$ cat src/rtl/tt_dpll_pkg.sv
// rtl/tt_dpll_pkg.sv - shared types and defaults for the DPLL scan master
package tt_dpll_pkg;

    typedef enum logic [1:0] {
        IDLE  = 2'd0,
        SHIFT = 2'd1,
        DONE  = 2'd2
    } scan_state_e;

    localparam int DPLL_SCAN_LEN = 32;

endpackage

$ cat src/rtl/tt_dpll_scan_master.sv
// rtl/tt_dpll_scan_master.sv - serialises a config word into the DPLL scan chain
// and captures the word the chain shifts out.
module tt_dpll_scan_master
    import tt_dpll_pkg::*;
#(
    parameter int CHAIN_LEN = DPLL_SCAN_LEN,
    parameter int SHIFT_DIV = 1
) (
    input  logic                 i_clk,
    input  logic                 i_rst,
    input  logic                 i_start,
    input  logic [CHAIN_LEN-1:0] i_wdata,
    output logic                 o_busy,
    output logic                 o_done,
    output logic [CHAIN_LEN-1:0] o_rdata,
    output logic                 o_scan_en,
    output logic                 o_scan_out,
    input  logic                 i_scan_in
);

    localparam int BW = $clog2(CHAIN_LEN + 1);
    localparam int DW = (SHIFT_DIV > 1) ? $clog2(SHIFT_DIV) : 1;
    localparam logic [BW-1:0] BIT_LAST = BW'(CHAIN_LEN);
    localparam logic [DW-1:0] DIV_LAST = DW'(SHIFT_DIV - 1);

    if (CHAIN_LEN < 2) begin : g_bad_chain_len
        $error("tt_dpll_scan_master: CHAIN_LEN must be >= 2");
    end
    if (SHIFT_DIV < 1) begin : g_bad_shift_div
        $error("tt_dpll_scan_master: SHIFT_DIV must be >= 1");
    end

    scan_state_e          state_q, state_d;
    logic [CHAIN_LEN-1:0] sr_q, sr_d;
    logic [BW-1:0]        bit_q, bit_d;
    logic [DW-1:0]        div_q, div_d;
    logic [CHAIN_LEN-1:0] rdata_d;
    logic                 busy_d, done_d, scan_en_d;

    // The registered scan-enable doubles as the divider tick, so the shift of
    // sr always lands on the same edge the chain shifts.
    always_comb begin
        state_d = state_q;
        sr_d    = sr_q;
        bit_d   = bit_q;
        div_d   = div_q;
        rdata_d = o_rdata;
        unique case (state_q)
            IDLE: begin
                if (i_start) begin
                    sr_d    = i_wdata;
                    bit_d   = '0;
                    div_d   = '0;
                    state_d = SHIFT;
                end
            end
            SHIFT: begin
                if (o_scan_en) begin
                    sr_d  = {sr_q[CHAIN_LEN-2:0], i_scan_in};
                    bit_d = bit_q + BW'(1);
                    div_d = '0;
                    if (bit_d == BIT_LAST) begin
                        state_d = DONE;
                    end
                end else begin
                    div_d = div_q + DW'(1);
                end
            end
            DONE:    state_d = IDLE;
            default: state_d = IDLE;
        endcase
        // Capture on entry to DONE so o_rdata is already valid alongside o_done.
        if (state_d == DONE) begin
            rdata_d = sr_d;
        end
        busy_d    = (state_d != IDLE);
        done_d    = (state_d == DONE);
        scan_en_d = (state_d == SHIFT) && (div_d == DIV_LAST);
    end

    always_ff @(posedge i_clk or posedge i_rst) begin
        if (i_rst) begin
            state_q   <= IDLE;
            sr_q      <= '0;
            bit_q     <= '0;
            div_q     <= '0;
            o_rdata   <= '0;
            o_busy    <= 1'b0;
            o_done    <= 1'b0;
            o_scan_en <= 1'b0;
        end else begin
            state_q   <= state_d;
            sr_q      <= sr_d;
            bit_q     <= bit_d;
            div_q     <= div_d;
            o_rdata   <= rdata_d;
            o_busy    <= busy_d;
            o_done    <= done_d;
            o_scan_en <= scan_en_d;
        end
    end

    assign o_scan_out = sr_q[CHAIN_LEN-1];

endmodule

$ cat config.mk
export PLATFORM = asap7
export DESIGN_NAME = tt_dpll_scan_master
export DESIGN_NICKNAME = d
export VERILOG_FILES = /design/src/rtl/tt_dpll_pkg.sv /design/src/rtl/tt_dpll_scan_master.sv
export SDC_FILE = /design/constraint.sdc
export NUM_CORES = 1
export LEC_CHECK = 0
export ABC_AREA = 0
export BUFFER_PORTS_ARGS = -buffer_cell BUFx2_ASAP7_75t_R
export CORE_ASPECT_RATIO = 1.75
export CORE_UTILIZATION = 56
export CORNER = BC
export CTS_CLUSTER_SIZE = 16
export DETAILED_ROUTE_END_ITERATION = 10
export GPL_ROUTABILITY_DRIVEN = 0
export HOLD_SLACK_MARGIN = 2.0
export PLACE_DENSITY_LB_ADDON = 0.12
export RECOVER_POWER = 25
export REMOVE_ABC_BUFFERS = 1
export SLEW_MARGIN = 20
export SYNTH_ARGS = -nofsm -noshare
export SYNTH_HDL_FRONTEND = slang
export SYNTH_SLANG_ARGS = --single-unit
$ cat constraint.sdc
# times in ps, capacitances in fF
create_clock -name i_clk -period 190 [get_ports i_clk]
set_input_delay 19 -clock i_clk [delete_from_list [all_inputs] [get_ports i_clk]]
set_output_delay 19 -clock i_clk [all_outputs]
set_load 5 [all_outputs]
==> results of run 1 <==
## power by group through the flow
stage	clock network (mW)	logic [mW]	registers (mW)
floorplan	0	1.22	1.08
global placement	0	1.61	1.06
detailed placement	0	1.62	1.06
CTS	0.457	1.65	1.04
global route	0.474	1.72	1.05
finish	0.457	1.66	1.04
## synth_stat cells (3+ instances only)
master	number	area, sq um
DFFASRHQNx1	75	28.4
AO32x1	33	3.85
AO22x1	32	4.20
BUFx3	4	0.350
AOI21x1	3	0.350
AO21x1	38	3.32
OR3x1	3	0.262
BUFx6f	3	0.437
OA21x2	35	3.57
BUFx2	20	1.46
INVx1	77	3.37
## cell families after synthesis
| group | count (synthesis) | synth area share (%) |
|---|---|---|
| other | 1 | 0.0846 |
| buffers and inverters | 104 | 10.9 |
| AOI/OAI and AO/OA | 145 | 30.5 |
| and+or+nand+nor | 16 | 3.61 |
| DFF | 75 | 55.0 |
## per-layer routing
metal / global-route usage [%] / wire (microns)
M5: 4.09 / 50
M3: 23.8 / 611
M6: 0 / 0
M2: 21.0 / 327
M4: 2.84 / 132
M7: 0 / 0
## stage by stage
stage | hold WS (ps) | setup WS, ps
final | 3.33 | 6.14
after global routing | 2.70 | 0.925
after CTS | 2.43 | 0.821
after detailed placement | 37.2 | 13.2
after global placement | 36.6 | 16.2
after floorplan | 26.6 | -78.7
## sequential cells by signal, summed over array words and instances, names as in the netlist
signal / cells
div_q: 1
o_scan_en: 1
o_done: 1
o_busy: 1
state_q: 1
sr_q: 32
bit_q: 6
o_rdata: 32
## final cells by class
| class | instances | area [sq um] | share of cell area (%) |
|---|---|---|---|
| Sequential cell | 75 | 28.4 | 42.3 |
| Tie cell | 75 | 3.28 | 4.88 |
| Tap cell | 92 | 2.68 | 3.99 |
| Inverter | 77 | 3.37 | 5.01 |
| Multi-Input combinational cell | 161 | 17.6 | 26.2 |
| Timing Repair Buffer | 127 | 9.87 | 14.7 |
| Clock buffer | 15 | 1.98 | 2.95 |
## worst max-delay path, delay by kind of cell (launching register included)
kind / cells / cell delay (ps)
buf+inv: 3 / 64
flops: 1 / 49
## worst min-delay path by stage
stage / start / endpoint / slack (ps) / depth (start not counted)
2_1_floorplan: i_start / o_busy / 27 / 1
3_3_place_gp: i_rst / o_rdata[11] / 37 / 2
3_5_place_dp: i_rst / o_rdata[11] / 37 / 2
4_1_cts: i_scan_in / sr_q[0] / 2 / 3
5_1_grt: i_scan_in / sr_q[0] / 3 / 3
6_report: i_scan_in / sr_q[0] / 3 / 3
## timing repair
action | 4_1_cts | 5_1_grt
setup buffers | 1 | 0
hold endpoints to repair | 89 | 0
endpoints found under the setup margin | 1 | 1
hold buffers | 36 | 0
resized for setup | 0 | 2
cloned | 0 | 0
==> impl_metrics.py, run 1 <==
metrics = {
    "power_and_ir_drop": {
        "clock_power_share_pct": 14.5,
        "leakage_nw": 28.4,
        "p_sw_share_pct": 37.9,
        "combPwrFrac_pct": 52.6,
        "powerDensity_nw_per_um2": 47000,
        "power_mw": 3.16,
        "p_int_mw": 1.96,
        "ir_drop_v": 0.0116,
        "power.switching_mw": 1.20,
        "pwr-share-seq_pct": 33.0,
    },
    "placed_design": {
        "io_buffers": 71,
        "post_dp_cell_area_sq_um": 62.6,
        "dp.cells": 570,
        "place_hpwl_microns": 755,
    },
    "sta": {
        "max_freq_mhz": 5440,
        "setup_viol": 0,
        "drv_slew": 0,
        "min_period_ps": 184,
        "finalCritPeriodShare_pct": 96.8,
        "rsz0062_at_grt": "no",
        "finClkSkew_ps": 2.63,
        "hold_viol": 0,
        "slew_headroom_pct": 54.7,
        "worst_slew_pin_slew_ps": 145,
        "timing.setup.tns_ps": 0,
    },
    "setup_path": {
        "r2r-start": "bit_q[1]",
        "worstPathMaxFanout": 42,
        "r2r_end": "o_rdata[14]",
        "reg2reg_depth": 5,
        "reg2reg_slack_ps": 8,
        "slowest_stage": "DFFASRHQNx1",
        "path_class": "flop to output pin",
        "cp.required_ps": 171,
        "path_cells": "BUFx6f -> INVx1 -> BUFx2",
        "cp-start-kind": "flop",
        "crit_path_end": "o_done",
        "end_kind": "output pin",
        "worstPathArrival_ps": 165,
        "startpoint": "o_done",
        "crit_path_max_incr_delay_ps": 49,
    },
    "final_layout": {
        "final_cell_mix": "BUFx2 (108), INVx1 (77), DFFASRHQNx1 (75), TIEHIx1 (75), AO21x1 (38)",
        "layout_commonest_cell": "BUFx2",
        "fin_nets": 562,
        "final_area_sq_um": 67.2,
        "drive_above_1_share_pct": 35.1,
        "final_util_pct": 74.8,
        "fillCellCount": 475,
        "num_antenna_cells": 0,
        "area_growth_pct": 30.0,
        "fin_cells": 622,
    },
    "route": {
        "ant_nets": 0,
        "drc_errors": 0,
        "vias": 4086,
        "drt_iter0_markers": 68,
        "wl_per_cell_microns": 1.80,
        "routed_via_density": 6.57,
        "finalWirelength_microns": 1120,
        "dr.pass1.iters": 4,
    },
    "synthesis": {
        "yosysSeqAreaShare_pct": 55.0,
        "synth-warning-count": 1,
        "syn_area_per_cell_sq_um": 0.152,
        "ys.flop_type": "DFFASRHQNx1",
        "synthArstFlopShare_pct": 100,
        "syn-instance-count": 341,
        "ys_ff_latch": 75,
        "mappedNetlistArea_sq_um": 51.7,
        "ys_types": 26,
    },
    "floorplanning": {
        "start_util_pct": 57.5,
        "ios": 72,
        "die-area_sq_um": 136,
        "fp.dieH_microns": 14.7,
        "core-area_sq_um": 89.9,
        "die_width_microns": 9.26,
        "row_count": 46,
    },
    "cts": {
        "cts-buffers-inserted": 9,
        "cts-root-buf": "BUFx4",
        "cts_tree": "built",
        "insertion_delay_ps": 46,
        "htree_num_levels": 3,
        "cts_sinks": 75,
        "path_clk_slew_ps": 18,
        "cts_buffer_depth": 2,
    },
    "hold_path": {
        "min_path_type": "input port to flop",
    },
    "global_route": {
        "grt_pass1_wl_microns": 1860,
        "grt-ovfl-total": 0,
        "grt_use_total_pct": 10.6,
        "grt_max_degree": 43,
        "first_global_vias": 4041,
    },
    "run_status": {
        "status": "finished clean",
    },
    "run": {
        "max_cap_viol_count": 0,
    },
}
No activity file was read; power rests on OpenSTA's default activity.
==> run 2, diff against run 1 <==
Clock period 190 ps to 205 ps, I/O delays scaled along.
==> impl_metrics.py, run 2 (synthesis results as in run 1) <==
metrics = {
    "final_layout": {
        "biggestRegsByFlops": "o_rdata (32), sr_q (32), bit_q (6)",
        "layout_commonest_cell": "BUFx2",
        "num_antenna_cells": 0,
        "fin_cells": 615,
        "final_area_sq_um": 66.3,
        "drive_above_1_share_pct": 34.2,
        "final_cell_mix": "BUFx2 (109), INVx1 (77), DFFASRHQNx1 (75), TIEHIx1 (75), AO21x1 (38)",
        "fin_nets": 555,
        "area_growth_pct": 28.2,
    },
    "placed_design": {
        "dp.cells": 565,
        "post_dp_cell_area_sq_um": 62.2,
        "io_buffers": 71,
        "dp_slack_ps": 19.3,
        "place_hpwl_microns": 765,
    },
    "cts": {
        "cts-buffers-inserted": 9,
        "cts-root-buf": "BUFx4",
        "htree_num_levels": 3,
        "path_clk_slew_ps": 18,
        "cts_sinks": 75,
        "cts_tree": "built",
        "insertion_delay_ps": 48,
        "cts.repair.resized": 0,
        "cts_buffer_depth": 2,
    },
    "power_and_ir_drop": {
        "p_sw_share_pct": 39.3,
        "pwr-share-seq_pct": 34.4,
        "power.switching_mw": 1.12,
        "powerDensity_nw_per_um2": 43000,
        "p_int_mw": 1.73,
        "combPwrFrac_pct": 52.3,
        "leakage_nw": 27.6,
        "clock_power_share_pct": 13.3,
        "ir_drop_v": 0.00943,
    },
    "setup_path": {
        "crit_path_max_incr_delay_ps": 56,
        "r2r_end": "o_rdata[15]",
        "end_kind": "output pin",
        "slowest_stage": "DFFASRHQNx1",
        "reg2reg_depth": 5,
        "worstPathMaxFanout": 21,
        "r2r-start": "state_q[0]",
        "cp.required_ps": 185,
        "path_class": "flop to output pin",
        "reg2reg_slack_ps": 12,
        "path_cells": "INVx1 -> BUFx3 -> BUFx2",
        "worstPathArrival_ps": 174,
        "cp-start-kind": "flop",
    },
    "route": {
        "finalWirelength_microns": 1160,
        "ant_nets": 0,
        "vias": 4007,
        "drt_iter0_markers": 65,
        "wl_per_cell_microns": 1.89,
        "routed_via_density": 6.52,
        "drc_errors": 0,
        "dr.pass1.iters": 4,
    },
    "hold_path": {
        "holdPathStages": 3,
        "hold_end": "sr_q[0]",
        "min_path_type": "input port to flop",
        "hp-start": "i_scan_in",
    },
    "sta": {
        "timing.setup.tns_ps": 0,
        "min_period_ps": 195,
        "finClkSkew_ps": 3.28,
        "worst_slew_pin_slew_ps": 177,
        "worst_slack_ps": 10.3,
        "hold_viol": 0,
        "setup_viol": 0,
        "finalCritPeriodShare_pct": 95.0,
        "rsz0062_at_grt": "no",
        "slew_headroom_pct": 44.7,
        "drv_slew": 0,
        "max_freq_mhz": 5140,
    },
    "floorplanning": {
        "die-area_sq_um": 136,
        "fp.dieH_microns": 14.7,
        "start_util_pct": 57.5,
        "row_count": 46,
        "core-area_sq_um": 89.9,
        "die_width_microns": 9.26,
        "ios": 72,
    },
    "run_status": {
        "status": "finished clean",
    },
    "global_route": {
        "grt_max_degree": 43,
        "grt-ovfl-total": 0,
        "grt_use_total_pct": 10.9,
        "grt_pass1_wl_microns": 1880,
        "first_global_vias": 4001,
    },
    "run": {
        "max_cap_viol_count": 0,
    },
}
-- run 2: cell types whose count changed in the layout (fill, tap and decap cells not counted), sizes merged --
cell and change:
BUF -10, INV +3
-- run 2: repair_timing --
action	4_1_cts	5_1_grt
hold endpoints to repair	94	0
hold buffers	35	0
setup buffers	0	0
-- run 2: per-stage QoR --
step	total power, mW	util (%)	hold slack [ps]
2_1_floorplan	2.13	-	28.1
3_3_place_gp	2.44	69.2	38.6
3_5_place_dp	2.46	69.2	39.4
4_1_cts	2.85	73.9	4.18
5_1_grt	2.93	73.8	3.41
6_report	2.85	73.8	5.73
-- run 2: worst max path at each step --
stage | start | slack, ps | end
after detailed placement | state_q[0] | 19 | o_rdata[11]
after floorplan | o_done | -64 | bit_q[5]
final | o_scan_en | 10 | o_scan_en
after global placement | o_scan_en | 23 | o_rdata[16]
after global routing | o_scan_en | 4 | o_scan_en
after CTS | o_scan_en | 9 | o_scan_en
-- run 2: per-layer routing --
layer	part of all wire, %	routed length (microns)	track usage [%]
M7	0	0	0
M6	0	0	0
M3	54	628	24.1
M4	11	128	2.96
M5	3.9	45	3.90
M2	31	360	21.9
-- run 2: power groups by stage --
stage / Combinational, mW / Clock, mW / Sequential (mW)
floorplan: 1.13 / 0 / 1.00
global placement: 1.45 / 0 / 0.988
detailed placement: 1.47 / 0 / 0.994
CTS: 1.49 / 0.380 / 0.979
global route: 1.55 / 0.395 / 0.990
finish: 1.49 / 0.380 / 0.979
-- run 2: critical path, delay by kind of cell (launching register included) --
family   cells  cell delay [ps]
buf+inv      3               69
flops        1               56
-- run 2: final cells by class --
class                      instances  area (sq um)
multi-input combinational        161          17.6
fill                             448          23.6
inverter                          77          3.37
clock inverter                     3         0.248
tap                               92          2.68
clock buffer                      12          1.46
tie                               75          3.28
sequential                        75          28.4
timing repair buffer             120          9.21
==> run 3, diff against run 2 <==
Settings changed: MAX_ROUTING_LAYER set to M5.
==> impl_metrics.py, run 3 (synthesis results as in run 1) <==
metrics = {
    "global_route": {
        "grt_use_total_pct": 14.1,
        "grt_max_degree": 43,
        "grt_pass1_wl_microns": 1870,
        "first_global_vias": 3945,
        "use_m2_pct": 21.6,
        "gr-usage-m3_pct": 23.9,
        "grt-ovfl-total": 0,
        "grt_busiest_layer": "M3",
        "grtUsagem4_pct": 2.87,
    },
    "setup_path": {
        "cp.required_ps": 185,
        "cp-start-kind": "flop",
        "end_kind": "output pin",
        "worstPathArrival_ps": 175,
        "startpoint": "o_scan_en",
        "r2r-start": "state_q[0]",
        "path_class": "flop to output pin",
        "worstPathMaxFanout": 21,
    },
    "cts": {
        "htree_num_levels": 3,
        "cts_setup_buffers": 0,
        "cts_tree": "built",
        "cts.repair.resized": 0,
        "cts_sinks": 75,
        "path_clk_slew_ps": 17,
        "cts_buffer_depth": 2,
        "cts-root-buf": "BUFx4",
        "insertion_delay_ps": 48,
        "cts-buffers-inserted": 9,
    },
    "sta": {
        "max_freq_mhz": 5120,
        "finalCritPeriodShare_pct": 95.4,
        "drv_slew": 0,
        "timing.setup.tns_ps": 0,
        "worst_slew_pin_slew_ps": 180,
        "finClkSkew_ps": 4.05,
        "slew_headroom_pct": 43.8,
        "hold_viol": 0,
        "setup_viol": 0,
        "min_period_ps": 195,
        "rsz0062_at_grt": "no",
        "worst_slack_ps": 9.51,
    },
    "final_layout": {
        "layout_commonest_cell": "BUFx2",
        "drive_above_1_share_pct": 34.4,
        "num_antenna_cells": 0,
        "final_cell_mix": "BUFx2 (109), INVx1 (77), DFFASRHQNx1 (75), TIEHIx1 (75), AO21x1 (38)",
        "fin_nets": 555,
        "multiInputGateArea_sq_um": 17.6,
        "biggestRegsByFlops": "o_rdata (32), sr_q (32), bit_q (6)",
        "regArea_sq_um": 28.4,
        "final_util_pct": 74.1,
        "fillCellCount": 489,
        "area_growth_pct": 28.8,
    },
    "floorplanning": {
        "die-area_sq_um": 136,
        "start_util_pct": 57.5,
        "row_count": 46,
        "core-area_sq_um": 89.9,
        "die_width_microns": 9.26,
        "ios": 72,
        "fp.dieH_microns": 14.7,
    },
    "route": {
        "wl_m4_microns": 114,
        "drc_errors": 0,
        "ant_nets": 0,
        "wl_per_cell_microns": 1.88,
        "wl_m2_microns": 366,
        "dr.pass1.iters": 4,
        "finalWirelength_microns": 1160,
        "drt_iter0_markers": 83,
        "wl_m3_microns": 618,
        "vias": 3996,
        "routed_via_density": 6.49,
    },
    "placed_design": {
        "place_hpwl_microns": 759,
        "io_buffers": 71,
        "dp_slack_ps": 20.0,
    },
    "power_and_ir_drop": {
        "powerDensity_nw_per_um2": 43400,
        "leakage_nw": 27.8,
        "ir_drop_v": 0.00900,
    },
    "run": {
        "max_cap_viol_count": 0,
    },
    "hold_path": {
        "min_path_type": "input port to flop",
        "hp-start": "i_scan_in",
    },
    "run_status": {
        "status": "finished clean",
    },
}
==> run 3: cell types whose count changed in the layout (fill, tap and decap cells not counted) <==
cell / change
BUFx8: +2
INVx3: -1
==> run 3: path summary, 6_finish.rpt <==
| kind | slack [ps] | to | depth (start not counted) |
|---|---|---|---|
| max | 10 | o_scan_en | 3 |
| min | 5 | sr_q[0] | 3 |
| max reg2reg | 13 | o_rdata[1] | 5 |
| min reg2reg | 40 | div_q | 1 |
| max in group asynchronous | 75 | state_q[0] | 4 |
| min in group asynchronous | 28 | o_rdata[13] | 3 |
==> run 3: layout make-up <==
type                    instances  share of cell area, %
multi-input cells             161                   26.5
clock inverters                 2                  0.263
clock buffers                  14                   2.72
inverters                      77                   5.06
well taps                      92                   4.03
flip-flops and latches         75                   42.7
repair buffers                120                   13.8
tie cells                      75                   4.93
==> run 3: timing repair <==
action                                  CTS  global route
hold buffers                             35             0
hold endpoints to repair                 94             0
endpoints found under the setup margin    0             0
==> run 3: layer usage <==
metal / part of all wire (%) / vias up
M7: 0 / -
M1: - / 1462
M3: 54 / 318
M5: 4.8 / 0
M4: 9.9 / 54
M2: 32 / 2162
M6: 0 / 0
==> run 3: power breakdown <==
group	switching [mW]	internal, mW
logic	0.813	0.676
clock network	0.195	0.225
registers	0.110	0.869
total	1.12	1.77
==> run 3: worst max-delay path, cell delays in order (launching register included) <==
cell and delay, ps:
DFFASRHQNx1 56, INVx1 15, BUFx3 28, BUFx2 26
==> run 3: metrics by stage <==
step	total power, mW	hold slack (ps)	area [sq um]	instances
3_3_place_gp	2.44	38.6	62.2	565
4_1_cts	2.89	4.08	66.7	616
3_5_place_dp	2.46	39.4	62.2	565
5_1_grt	2.97	3.31	66.6	616
6_report	2.89	4.52	66.6	616
2_1_floorplan	2.13	28.1	52.7	388
